<file path="src/rtl/display_pkg.sv">
// Shared code-field positions, segment patterns and scan FSM type for the display driver.
// Latency: n/a (declarations only).
// Backpressure: n/a.
package display_pkg;

   localparam int NUM_DIGITS = 8;

   // Digit code fields: [3:0] glyph, [4] reserved, [5] decimal point, [6] blank.
   localparam int GLYPH_MSB = 3;
   localparam int DP_BIT    = 5;
   localparam int BLANK_BIT = 6;

   typedef logic [6:0] code_t;

   // Shadow reset value: blank bit set, everything else clear.
   localparam code_t CODE_BLANK = 7'h40;

   // Active-low segment patterns, bit order {g,f,e,d,c,b,a}.
   localparam logic [6:0] SEG_0 = 7'h40;
   localparam logic [6:0] SEG_1 = 7'h79;
   localparam logic [6:0] SEG_2 = 7'h24;
   localparam logic [6:0] SEG_3 = 7'h30;
   localparam logic [6:0] SEG_4 = 7'h19;
   localparam logic [6:0] SEG_5 = 7'h12;
   localparam logic [6:0] SEG_6 = 7'h02;
   localparam logic [6:0] SEG_7 = 7'h78;
   localparam logic [6:0] SEG_8 = 7'h00;
   localparam logic [6:0] SEG_9 = 7'h10;
   localparam logic [6:0] SEG_A = 7'h08;
   localparam logic [6:0] SEG_P = 7'h0C;
   localparam logic [6:0] SEG_C = 7'h46;
   localparam logic [6:0] SEG_D = 7'h21;
   localparam logic [6:0] SEG_E = 7'h06;
   localparam logic [6:0] SEG_F = 7'h0E;

   localparam logic [6:0] SEG_BLANK  = 7'h7F;
   localparam logic [6:0] SEG_ALL_ON = 7'h00;

   typedef enum logic {
      BLANK = 1'b0,
      SHOW  = 1'b1
   } scan_state_t;

endpackage

</file>
<file path="src/rtl/sevenseg_scan_if.sv">
// Bundle between the clock core (digit codes, lamp test) and the display pins.
// Latency: n/a (wiring only).
// Backpressure: none; digit codes are level signals sampled by the scanner.
// Ports: d0..d7 digit codes and lamp_test (master -> slave); segs_n, dp_n, an_n display drive (slave -> master).
interface sevenseg_scan_if;
   import display_pkg::*;

   code_t      d0, d1, d2, d3, d4, d5, d6, d7;
   logic       lamp_test;
   logic [6:0] segs_n;
   logic       dp_n;
   logic [7:0] an_n;

   modport master (
      output d0, d1, d2, d3, d4, d5, d6, d7, lamp_test,
      input  segs_n, dp_n, an_n
   );

   modport slave (
      input  d0, d1, d2, d3, d4, d5, d6, d7, lamp_test,
      output segs_n, dp_n, an_n
   );

endinterface

</file>
<file path="src/rtl/seg7_decode.sv">
// Combinational hex/letter glyph to active-low seven-segment pattern.
// Latency: 0 cycles (pure combinational).
// Backpressure: none.
// Ports: glyph (4-bit code in), segs_n (7-bit {g,f,e,d,c,b,a} active-low out).
module seg7_decode
   import display_pkg::*;
(
   input  logic [GLYPH_MSB:0] glyph,
   output logic [6:0]         segs_n
);

   always_comb begin
      segs_n = SEG_BLANK;
      unique case (glyph)
         4'd0:  segs_n = SEG_0;
         4'd1:  segs_n = SEG_1;
         4'd2:  segs_n = SEG_2;
         4'd3:  segs_n = SEG_3;
         4'd4:  segs_n = SEG_4;
         4'd5:  segs_n = SEG_5;
         4'd6:  segs_n = SEG_6;
         4'd7:  segs_n = SEG_7;
         4'd8:  segs_n = SEG_8;
         4'd9:  segs_n = SEG_9;
         4'd10: segs_n = SEG_A;
         4'd11: segs_n = SEG_P;
         4'd12: segs_n = SEG_C;
         4'd13: segs_n = SEG_D;
         4'd14: segs_n = SEG_E;
         4'd15: segs_n = SEG_F;
         default: segs_n = SEG_BLANK;
      endcase
   end

endmodule

</file>
<file path="src/rtl/sevenseg_scan.sv">
// Time-multiplexed 8-digit common-anode driver with frame-tear-free shadow bank and anti-ghost blanking.
// Latency: 1 cycle from scan state / lamp_test to the registered pin outputs.
// Backpressure: none; digit codes are sampled only at the frame boundary, lamp_test every cycle.
// Ports: clk, rst (async active-low); disp (slave): d0..d7, lamp_test in; segs_n, dp_n, an_n out.
module sevenseg_scan
   import display_pkg::*;
#(
   parameter int DIV       = 100000,
   parameter int BLANK_CYC = 4
) (
   input  logic           clk,
   input  logic           rst,
   sevenseg_scan_if.slave disp
);

   localparam int            CW         = (DIV > 1) ? $clog2(DIV) : 1;
   localparam logic [CW-1:0] CNT_LAST   = CW'(DIV - 1);
   localparam logic [CW-1:0] BLANK_LAST = CW'(BLANK_CYC - 1);

   logic [CW-1:0] cnt_q, cnt_d;
   logic [2:0]    idx_q, idx_d;
   scan_state_t   state_q, state_d;
   code_t         sh_q [NUM_DIGITS];
   code_t         sh_d [NUM_DIGITS];

   logic [7:0]    an_n_q, an_n_d;
   logic [6:0]    segs_n_q, segs_n_d;
   logic          dp_n_q, dp_n_d;

   logic          tick;
   logic          frame_end;
   code_t         cur_code;
   logic [6:0]    dec_segs_n;
   logic          unused_rsvd;

   assign tick      = (cnt_q == CNT_LAST);
   assign frame_end = tick && (idx_q == 3'd7);
   assign cur_code  = sh_q[idx_q];

   // Reserved code bit carries no meaning for the display.
   assign unused_rsvd = cur_code[4];

   // Prescaler and slot index.
   always_comb begin
      cnt_d = tick ? '0 : cnt_q + CW'(1);
      idx_d = tick ? idx_q + 3'd1 : idx_q;
   end

   // Whole bank reloads together on the last tick of slot 7 so a frame never mixes old and new digits.
   always_comb begin
      sh_d = sh_q;
      if (frame_end) begin
         sh_d[0] = disp.d0;
         sh_d[1] = disp.d1;
         sh_d[2] = disp.d2;
         sh_d[3] = disp.d3;
         sh_d[4] = disp.d4;
         sh_d[5] = disp.d5;
         sh_d[6] = disp.d6;
         sh_d[7] = disp.d7;
      end
   end

   always_ff @(posedge clk or negedge rst) begin
      if (!rst) begin
         cnt_q <= '0;
         idx_q <= 3'd0;
         for (int i = 0; i < NUM_DIGITS; i++) begin
            sh_q[i] <= CODE_BLANK;
         end
      end else begin
         cnt_q <= cnt_d;
         idx_q <= idx_d;
         sh_q  <= sh_d;
      end
   end

   // FSM: state register.
   always_ff @(posedge clk or negedge rst) begin
      if (!rst) begin
         state_q <= BLANK;
      end else begin
         state_q <= state_d;
      end
   end

   // FSM: next state. Going to BLANK on the same edge that advances idx
   // keeps the old anode off before the new one can turn on.
   always_comb begin
      state_d = state_q;
      if (tick) begin
         state_d = BLANK;
      end else if ((state_q == BLANK) && (cnt_q == BLANK_LAST)) begin
         state_d = SHOW;
      end
   end

   seg7_decode u_decode (
      .glyph  (cur_code[GLYPH_MSB:0]),
      .segs_n (dec_segs_n)
   );

   // FSM: outputs, computed here and registered below.
   always_comb begin
      an_n_d   = 8'hFF;
      segs_n_d = SEG_BLANK;
      dp_n_d   = 1'b1;
      if (state_q == SHOW) begin
         an_n_d = ~(8'b1 << idx_q);
         if (disp.lamp_test) begin
            segs_n_d = SEG_ALL_ON;
            dp_n_d   = 1'b0;
         end else if (cur_code[BLANK_BIT]) begin
            // Blank digit suppresses its decimal point too.
            segs_n_d = SEG_BLANK;
            dp_n_d   = 1'b1;
         end else begin
            segs_n_d = dec_segs_n;
            dp_n_d   = ~cur_code[DP_BIT];
         end
      end
   end

   always_ff @(posedge clk or negedge rst) begin
      if (!rst) begin
         an_n_q   <= 8'hFF;
         segs_n_q <= SEG_BLANK;
         dp_n_q   <= 1'b1;
      end else begin
         an_n_q   <= an_n_d;
         segs_n_q <= segs_n_d;
         dp_n_q   <= dp_n_d;
      end
   end

   assign disp.an_n   = an_n_q;
   assign disp.segs_n = segs_n_q;
   assign disp.dp_n   = dp_n_q;

endmodule

</file>
<file path="src/flat_wrapper.sv">
// flat-port wrapper written by rule: the top's interface ports become plain ports
module sevenseg_scan_flat import display_pkg::*;
#(
   parameter int DIV       = 100000,
   parameter int BLANK_CYC = 4
)
  (clk, rst, disp_d0, disp_d1, disp_d2, disp_d3, disp_d4, disp_d5, disp_d6, disp_d7, disp_lamp_test, disp_segs_n, disp_dp_n, disp_an_n);
  sevenseg_scan_if disp_i ();
  input  logic clk;
  input  logic rst;
  input wire logic [$bits(disp_i.d0)-1:0] disp_d0;
  input wire logic [$bits(disp_i.d1)-1:0] disp_d1;
  input wire logic [$bits(disp_i.d2)-1:0] disp_d2;
  input wire logic [$bits(disp_i.d3)-1:0] disp_d3;
  input wire logic [$bits(disp_i.d4)-1:0] disp_d4;
  input wire logic [$bits(disp_i.d5)-1:0] disp_d5;
  input wire logic [$bits(disp_i.d6)-1:0] disp_d6;
  input wire logic [$bits(disp_i.d7)-1:0] disp_d7;
  input wire logic [$bits(disp_i.lamp_test)-1:0] disp_lamp_test;
  output wire logic [$bits(disp_i.segs_n)-1:0] disp_segs_n;
  output wire logic [$bits(disp_i.dp_n)-1:0] disp_dp_n;
  output wire logic [$bits(disp_i.an_n)-1:0] disp_an_n;
  assign disp_i.d0 = disp_d0;
  assign disp_i.d1 = disp_d1;
  assign disp_i.d2 = disp_d2;
  assign disp_i.d3 = disp_d3;
  assign disp_i.d4 = disp_d4;
  assign disp_i.d5 = disp_d5;
  assign disp_i.d6 = disp_d6;
  assign disp_i.d7 = disp_d7;
  assign disp_i.lamp_test = disp_lamp_test;
  assign disp_segs_n = disp_i.segs_n;
  assign disp_dp_n = disp_i.dp_n;
  assign disp_an_n = disp_i.an_n;
  sevenseg_scan #(.DIV(DIV), .BLANK_CYC(BLANK_CYC)) u_core (.clk(clk), .rst(rst), .disp(disp_i));
endmodule
</file>
<file path="config.mk">
export PLATFORM = ihp-sg13g2
export DESIGN_NAME = sevenseg_scan_flat
export DESIGN_NICKNAME = d
export VERILOG_FILES = /design/src/rtl/display_pkg.sv /design/src/rtl/sevenseg_scan_if.sv /design/src/rtl/seg7_decode.sv /design/src/rtl/sevenseg_scan.sv /design/src/flat_wrapper.sv
export SDC_FILE = /design/constraint.sdc
export NUM_CORES = 1
export LEC_CHECK = 0
export ABC_AREA = 1
export ABC_CLOCK_PERIOD_IN_PS = 1500
export BUFFER_PORTS_ARGS = -buffer_cell sg13g2_buf_4
export CORE_MARGIN = 24
export CORE_UTILIZATION = 50
export CTS_CLUSTER_SIZE = 6
export DETAILED_ROUTE_END_ITERATION = 8
export GPL_TIMING_DRIVEN = 0
export PLACE_DENSITY_LB_ADDON = 0.05
export SYNTH_ARGS = -nofsm -noshare
export SYNTH_HDL_FRONTEND = slang
export SYNTH_HIERARCHICAL = 1
export SYNTH_SLANG_ARGS = --single-unit
</file>
<file path="constraint.sdc">
create_clock -name clk -period 1.5 [get_ports clk]
set_input_delay 0.225 -clock clk [delete_from_list [all_inputs] [get_ports clk]]
set_output_delay 0.225 -clock clk [all_outputs]
set_load 0.02 [all_outputs]
</file>
==> out/results.txt, run 1 <==
The run finished, with violations left. The checks that failed: max-fanout violations. Setup repair after global routing could not meet its margin everywhere.

The final wirelength is 14.6 mm, and the multiplexer area fraction after synthesis is 0.103. In the routed layout, each cell is associated on average with a via count of 5.98. The startpoint of the worst-slack reg-to-reg timing path was u_core/cnt_q[1]$_DFF_PN0_.

The simple-gate share of the synthesized area works out to 0.149. Across the VDD grid, the largest voltage drop is 15.7 mV. Following the worst setup path forward leads to its endpoint at u_core/cnt_q[16]$_DFF_PN0_.

The summed instance area of the synthesized netlist is 7070 um2, and the count of final max-slew check failures is 0. The worst setup path is launched from a flop. Once detailed placement completed, the half-perimeter wirelength came to 10.6 mm. The cell count after synthesis came out at 367. The remaining number of nets flagged by the antenna check after routing came out at 0. The share of the synthesized area in compound gates (AO/OA/AOI/OAI) works out to 0.0856.

The count of cells in the finished layout, fillers not included, comes to 529. Across all layers, the routed design uses 3,161 vias. The total overflow left after global routing is 0.

The number of hold buffers added after CTS was 0. Clock tree synthesis found a total of 85 sinks. The max-fanout violation count came out at 1. The logs give 0 for the number of endpoints with negative hold slack in the final report and 4 for the total number of H-tree levels. Max-cap violations in this run came to 0. The share of the synthesized netlist area taken by xor and xnor gates works out to 0.0144. For this design the top-level I/O count stands at 75. The logs give 2.92 ps for the setup clock skew after layout and 0.526 for the effective utilization at floorplan. The tools report the pin count of the biggest net entering global routing as 17. The critical path is of the reg -> reg type. The die covers 27,900 um2.

The congestion estimate from routability-driven global placement came to 0.510. In this run the power density over the cells is 484 nW/um2. Derived from the worst setup path, the maximum achievable clock frequency is 676 MHz. In this run the standard cell core region covers 13,400 um2.

Measured along the y axis, the die boundary spans 167 um. Routed length per instance: 27.6 um. The main combinational cell family by area after synthesis was simple AND/OR/NAND/NOR gates.

The post-layout minimum cycle time came out at 1480 ps. The number of nets handed over by synthesis was 426. The logs give 0 for the initial antenna violation count and 0.0710 for the overall fraction of global-route tracks in use.

The cell chosen for the clock root was sg13g2_buf_4. In this run, CTS created clock tree buffers numbering 17. For the fill cell instance count of the final layout, the log shows 607. The netlist uses 33 different library cells. After detailed placement, the design holds a cell count of 459. After synthesis, the mean cell area works out to 19.3 um2.

The die is 167 um wide. After clock tree synthesis, the clock-pin slew on the worst setup and hold paths is 40 ps. The tools report the number of diodes added for antenna fixing as 0. The number of buffers between clock root and the deepest sink was 2; the count of synthesis-stage warnings from yosys was 5. The number of global-route vias before repair is 3,208. Setup slack on the worst reg-to-reg path comes out at 20 ps. The worst register-to-register path has a depth of 10.

The total number of tap cells is 0, and the layout cell share with drive strength beyond 1 is 0.284. The floorplan has 30 rows. The tightest slew margin relative to the limit is 0.869, and the worst-skew pair later-pin latency is 340 ps.

The tools report the launch point of the worst path as u_core/cnt_q[1]$_DFF_PN0_. The post-synthesis sequential area ratio is 0.589. The post-route core utilization was 0.694; the number of port buffers was 66. The part of the cycle the worst path needs is 0.987, and the starting DRC count in detailed routing is 181.

The transition time at the pin with the least slew margin came out at 329 ps. For this run, design rule violations remaining after detail routing come to 0. The first global-routing pass estimated 22.2 mm of wire. TritonCTS built the clock tree. The path class of the tightest hold or removal check is in -> reg. The flop and latch count out of synthesis came out at 85. The critical-path maximum fanout was 4; the relative area change from synthesis to final layout was 32.0%. The analysis attributes to cell leakage a power of 334 nW.

The run gives 0 as the count of final setup violators. At the end of the flow, the number of nets in the layout was 579. Hold is met by 37.4 ps.

The endpoint identified for the worst register-to-register timing path is u_core/cnt_q[16]$_DFF_PN0_. The run gives 1720 ps as the required arrival time at the worst endpoint. The endpoint type of the worst setup path was a flop. At the worst endpoint, the arrival time is 1700 ps. For this run, the detailed router's first-pass iteration total came to 4.
stage by stage:
| stage | TNS, ps | instance area (um2) | worst slack (ps) | power (mW) |
|---|---|---|---|---|
| final | 0 | 9340 | 19.8 | 4.52 |
| after global routing | -420 | 9340 | -93.5 | 4.65 |
| after CTS | 0 | 9010 | 3.66 | 4.54 |
| after detailed placement | -19680 | 8220 | -467 | 3.14 |
| after global placement | -6720 | 8040 | -296 | 3.13 |
| after floorplan | 0 | 7080 | 19.2 | 3.03 |
layout make-up:
class                           count  area (um2)  share of cell area
Clock buffer                       17         392              0.0420
Sequential cell                    85        4170               0.447
Inverter                           45         287              0.0307
Multi-Input combinational cell    225        2540               0.272
Timing Repair Buffer              135        1710               0.183
Clock inverter                     11        59.9             0.00641
Buffer                             11         167              0.0179
repair_timing:
| action | in CTS | in global routing |
|---|---|---|
| pin swaps | 9 | 15 |
| resized for setup | 32 | 28 |
| setup buffers | 22 | 21 |
| setup endpoints to repair | 58 | 56 |
kinds of logic (layout without fill, tap and decap cells):
family                 after synthesis  count (layout)
AO/OA/AOI/OAI                       60              60
XOR/XNOR                             7               7
buffers and inverters               57             219
flip-flops                          85              85
multiplexers                        40              40
AND/OR/NAND/NOR                    118             118
power by group:
group          total (mW)  switching, mW  internal [mW]
Clock                1.41          0.585          0.826
Sequential           2.99       0.000358           2.99
Combinational       0.118         0.0485         0.0696
Total                4.52          0.634           3.89
layer usage:
| layer | track usage | routed length (um) |
|---|---|---|
| Metal3 | 0.112 | 6400 |
| Metal2 | 0.179 | 7760 |
| Metal4 | 0.000795 | 412 |
| Metal5 | 0 | 0 |
Yosys cell counts:
cell             instances  area, um2
sg13g2_nor3_2            4       65.3
sg13g2_a221oi_1          5       72.6
sg13g2_nand4_1           6       65.3
sg13g2_inv_4             1       10.9
sg13g2_nand3b_1          1       12.7
sg13g2_nor3_1            5       45.4
sg13g2_nor2b_1           7       63.5
sg13g2_nand2_1          30        218
sg13g2_mux2_1           40        726
sg13g2_nand3_1          11       99.8
sg13g2_a21oi_2           1       14.5
sg13g2_nor2_1           26        189
sg13g2_nor2b_2           1       12.7
sg13g2_buf_1             7       50.8
sg13g2_and3_1            2       25.4
sg13g2_nor4_1            5       54.4
sg13g2_a21o_1            1       12.7
sg13g2_a21oi_1          21        191
sg13g2_o21ai_1          18        163
sg13g2_inv_2             2       14.5
sg13g2_inv_8             1       18.1
sg13g2_a22oi_1          14        152
sg13g2_buf_2             1       9.07
sg13g2_nor2_2            1       10.9
sg13g2_xnor2_1           4       58.1
sg13g2_or4_1             1       14.5
sg13g2_inv_1            41        223
sg13g2_xor2_1            3       43.5
sg13g2_and2_1            1       9.07
sg13g2_nand2_2           8       87.1
sg13g2_dfrbpq_1         85       4160
sg13g2_nand2b_1          9       81.6
sg13g2_buf_8             4       94.3
placed cells by master (no fill, tap or decap), drive strengths merged, types with 2 or more instances in the layout:
master,Yosys,final
a22oi,14,14
nor2b,8,8
xnor2,4,4
and3,2,2
nand2,38,38
nand4,6,6
dfrbpq,85,85
a21oi,22,22
buf,12,163
inv,45,56
nor2,27,27
xor2,3,3
nor3,9,9
nand2b,9,9
o21ai,18,18
a221oi,5,5
nand3,11,11
mux2,40,40
nor4,5,5
worst max-delay path, cell delays in order (launching register included):
cell and delay [ps]:
sg13g2_dfrbpq_2 190, sg13g2_nand2_2 60, sg13g2_nor3_2 130, sg13g2_buf_1 100, sg13g2_nand4_1 150, sg13g2_nor3_2 160
sg13g2_nand4_1 170, sg13g2_nor3_2 190, sg13g2_nand2_2 90, sg13g2_nand2_2 30, sg13g2_nor2b_2 90
flip-flops by register name, indices dropped and copies added, names as in the netlist:
register,flops
u_core/sh_q,48
u_core/cnt_q,17
u_core/state_q,1
u_core/disp.segs_n,7
u_core/idx_q,3
u_core/disp.dp_n,1
u_core/disp.an_n,8
how the worst min path moves through the flow:
stage                                   start                     endpoint  slack [ps]  cells after the start
global placement    u_core/cnt_q[1]$_DFF_PN0_    u_core/cnt_q[1]$_DFF_PN0_         270                      1
finish                             disp_d1[6]  u_core/sh_q[48]$_DFFE_PN1P_          40                      2
floorplan           u_core/cnt_q[1]$_DFF_PN0_    u_core/cnt_q[1]$_DFF_PN0_         260                      1
detailed placement  u_core/cnt_q[0]$_DFF_PN0_    u_core/cnt_q[0]$_DFF_PN0_         280                      1
CTS                                disp_d3[6]  u_core/sh_q[34]$_DFFE_PN1P_          20                      2
global route                       disp_d1[6]  u_core/sh_q[48]$_DFFE_PN1P_           7                      2
(Power assumes the default switching activity.)
==> inputs of run 2 (changes only) <==
--- a/config.mk
+++ b/config.mk
@@ -9,7 +9,7 @@
 export ABC_CLOCK_PERIOD_IN_PS = 1500
 export BUFFER_PORTS_ARGS = -buffer_cell sg13g2_buf_4
 export CORE_MARGIN = 24
-export CORE_UTILIZATION = 50
+export CORE_UTILIZATION = 25
 export CTS_CLUSTER_SIZE = 6
 export DETAILED_ROUTE_END_ITERATION = 8
 export GPL_TIMING_DRIVEN = 0
==> out/results.txt, run 2 (synthesis gave the netlist of run 1 again) <==
The run finished, with violations left. Violated checks: max-fanout violations (unchanged). Die outline width: 216 um (was 167 um).

The run gives 46,700 um2 (was 27,900 um2) as the die area. End of the worst register-to-register path: u_core/disp.segs_n[1]$_DFF_PN1_ (was u_core/cnt_q[16]$_DFF_PN0_). Metal4 track utilization from global routing: 0 (was 0.000795).

The setup clock skew after layout was 7.13 ps (was 2.92 ps); the count of final max-slew check failures was 0 (unchanged). The number of buffers created by CTS was 17 (unchanged). The part of the cycle the worst path needs works out to 0.958 (was 0.987). The ratio of routed vias to standard cells was 5.70 (was 5.98).

The tools report the leakage component of the power as 1180 nW (was 334 nW). Flip-flop and latch area: 4180 um2 (was 4170 um2). Highest-utilization routing layer at the global route stage: Metal2 (unchanged). The global routing usage on Metal3 was 0.0839 (was 0.112); the hold-critical path depth was 2 (unchanged). The tools report the number of global-route vias before repair as 3,253 (was 3,208).

The placer's final routability congestion estimate came out at 0.484 (was 0.510). The tools report the count of final setup violators as 0 (unchanged). Most used cells in the layout excluding fill and tap cells: sg13g2_dfrbpq_1, sg13g2_buf_4, sg13g2_buf_1 (unchanged). The logic depth of the worst register-to-register path was 12 (was 10).

Ordered list of cells on the worst path: inv_4 > nor2_2 > buf_8 > buf_16 > a22oi_1 > and3_1 > a21oi_2 > nand2_2 > o21ai_1 > nor2b_1 > nand2b_1 > a21oi_1 (was nand2_2 > nor3_2 > buf_1 > nand4_1 > nor3_2 > nand4_1 > nor3_2 > nand2_2 > nand2_2 > nor2b_2). Area occupied by multi-input gates: 2530 um2 (was 2540 um2). The cell chosen for the clock root is sg13g2_buf_8 (was sg13g2_buf_4). The total power per unit cell area works out to 569 nW/um2 (was 484 nW/um2). The endpoint type of the worst setup path was a flop (unchanged). TritonCTS built the clock tree.

The effective utilization at floorplan was 0.259 (was 0.526); the number of clock sinks was 85 (unchanged). The critical path arrival is 1610 ps (was 1700 ps), and the Metal2 track demand over resource in global routing is 0.111 (was 0.179). The number of port buffers came out at 66 (unchanged). The end point of the critical path is u_core/disp.segs_n[1]$_DFF_PN1_ (was u_core/cnt_q[16]$_DFF_PN0_).

The detailed-placement wirelength estimate came out at 12.5 mm (was 10.6 mm). Clock slew seen by the registers of the worst setup and hold paths: 30 ps (was 40 ps). The run gives 63.3 ps (was 19.8 ps) as the final setup slack of the worst path. The tools report the maximum clock rate as 696 MHz (was 676 MHz). The layout cell share with drive strength beyond 1 is 0.287 (was 0.284), and the die height is 216 um (was 167 um). Setup repair after global routing could not meet its margin everywhere. The logs give 82 (was 181) for the starting DRC count in detailed routing and 4 (unchanged) for the total number of H-tree levels. The vias after detailed routing was 2,973 (was 3,161).

Power share of the combinational group: 0.022 (was 0.026). The register with the most flip-flops is u_core/sh_q (unchanged). The tools report the area after detailed placement as 8210 um2 (was 8220 um2).

The post-layout minimum cycle time is 1440 ps (was 1480 ps). For the number of buffers added to fix hold violations after cts, the log shows 0 (unchanged). The worst-skew pair later-pin latency is 300 ps (was 340 ps). For the clock share of power, the log shows 0.432 (was 0.312). The tools report the count of placed standard cells in the final layout, fillers left out as 522 (was 529).

The area of the core was 27,300 um2 (was 13,400 um2); the slack of the worst reg-to-reg path was 60 ps (was 20 ps). The number of cells in the design after placement is 457 (was 459), and the remaining number of nets flagged by the antenna check after routing is 0 (unchanged). The routed length per instance came out at 31.6 um (was 27.6 um).

The number of endpoints with negative hold slack in the final report was 0 (unchanged). The maximum VDD drop is 6.57 mV (was 15.7 mV). Final wirelength: 16.5 mm (was 14.6 mm). The number of max-cap violations came out at 0 (unchanged). The fill cell instance count of the final layout came out at 1,734 (was 607). The cell with the largest stage delay on the worst path was sg13g2_dfrbpq_2 (unchanged). The tightest slew margin relative to the limit is 0.878 (was 0.869), and the max-fanout violation count is 1 (unchanged). The final standard cell area without fillers was 9650 um2 (was 9340 um2); the number of buffers between clock root and the deepest sink was 2 (unchanged). Critical-path maximum fanout: 7 (was 4). For the number of primary I/O pins, the log shows 75 (unchanged). The kind of start point of the critical path is a flop (unchanged). The logs give 0 (unchanged) for the remaining global-route overflow and 24.3 mm (was 22.2 mm) for the global-route wire length before repair. Standard-cell row count: 43 (was 30). The total number of tap cells was 0 (unchanged); the first-pass iteration count of the detailed router was 4 (unchanged). The required arrival time at the worst endpoint was 1670 ps (was 1720 ps). The final-stage net count is 572 (was 579), and the critical path's largest stage delay is 220 ps (was 190 ps).

The run gives -594 ps (was -467 ps) as the worst setup slack before clock tree synthesis. For the number of diodes added for antenna fixing, the log shows 0 (unchanged). The leading cell type in the layout, fill and taps excluded was sg13g2_dfrbpq_1 (unchanged). The logs give 0 ps (unchanged) for the setup TNS and 4.68 mW (was 3.89 mW) for the internal power of the cells. Net switching share of the total power: 0.147 (was 0.140). The number of flip-flops in the largest register is 48 (unchanged), and the total DRC errors in the routed layout is 0 (unchanged).

The path type of the worst min-delay path is in -> reg (unchanged). The tools report the startpoint of the worst-slack reg-to-reg timing path as u_core/idx_q[0]$_DFFE_PN0P_ (was u_core/cnt_q[1]$_DFF_PN0_). The critical path start-end classification is reg -> reg (unchanged).

For the overall fraction of global-route tracks in use, the log shows 0.0481 (was 0.0710). The run gives 17 (unchanged) as the pin count of the biggest net entering global routing. The sequential fraction of design power is 0.546 (was 0.662), and the transition time at the pin with the least slew margin is 307 ps (was 329 ps). For the power spent charging and discharging nets, the log shows 0.804 mW (was 0.634 mW). Launch point of the worst path: u_core/idx_q[0]$_DFFE_PN0P_ (was u_core/cnt_q[1]$_DFF_PN0_). The tools report the initial antenna violation count as 0 (unchanged). The relative area change from synthesis to final layout is 36.5% (was 32.0%).
==> run 2: changes by cell type in the layout (fill, tap and decap cells not counted), moves of 2 or more <==
cell            change
sg13g2_buf_1        -7
sg13g2_buf_8       -15
sg13g2_buf_16      +16
sg13g2_buf_2        -2
sg13g2_a21oi_2      +2
sg13g2_a21oi_1      -2
==> run 2: per-stage QoR <==
step	hold WS, ps	utilization	power, mW
3_3_place_gp	269	0.294	3.14
5_1_grt	43.3	0.353	5.64
6_report	76.5	0.353	5.49
3_5_place_dp	273	0.301	3.15
4_1_cts	56.6	0.343	5.54
2_1_floorplan	258	-	3.03
==> run 2: layer usage <==
layer | share of wire | wire [um]
Metal2 | 0.53 | 8730
Metal3 | 0.47 | 7730
Metal4 | 0.0028 | 47
Metal5 | 0 | 0
==> run 2: worst min path at each step <==
stage | startpoint | end
final | disp_d1[6] | u_core/sh_q[48]$_DFFE_PN1P_
after global placement | u_core/cnt_q[1]$_DFF_PN0_ | u_core/cnt_q[1]$_DFF_PN0_
after CTS | disp_d1[6] | u_core/sh_q[48]$_DFFE_PN1P_
after floorplan | u_core/cnt_q[1]$_DFF_PN0_ | u_core/cnt_q[1]$_DFF_PN0_
after detailed placement | u_core/cnt_q[0]$_DFF_PN0_ | u_core/cnt_q[0]$_DFF_PN0_
after global routing | disp_d1[6] | u_core/sh_q[48]$_DFFE_PN1P_
==> run 2: power by group through the flow <==
stage | Sequential, mW | Combinational [mW] | Clock, mW
2_1_floorplan | 3.02 | 0.00428 | 0
3_3_place_gp | 3.02 | 0.117 | 0
3_5_place_dp | 3.02 | 0.126 | 0
4_1_cts | 2.99 | 0.126 | 2.42
5_1_grt | 2.99 | 0.134 | 2.51
6_report | 3.00 | 0.122 | 2.37
==> run 2: critical path: cells and delay by family, from the launching register on <==
kind / cells / cell delay (ps)
buffers and inverters: 3 / 200
flip-flops: 1 / 220
AND/OR/NAND/NOR: 5 / 440
AO/OA/AOI/OAI: 4 / 430
==> run 2: layout make-up <==
cell class,count,area share
inverter,45,0.0301
clock inverter,11,0.00620
sequential,85,0.433
buffer,11,0.0173
timing repair buffer,128,0.173
clock buffer,17,0.0776
multi-input combinational,225,0.263
==> run 2: what timing repair did <==
action	in CTS	in global routing
setup buffers	15	23
setup endpoints to repair	58	47
cloned	0	0
resized for setup	36	28
pin swaps	10	20
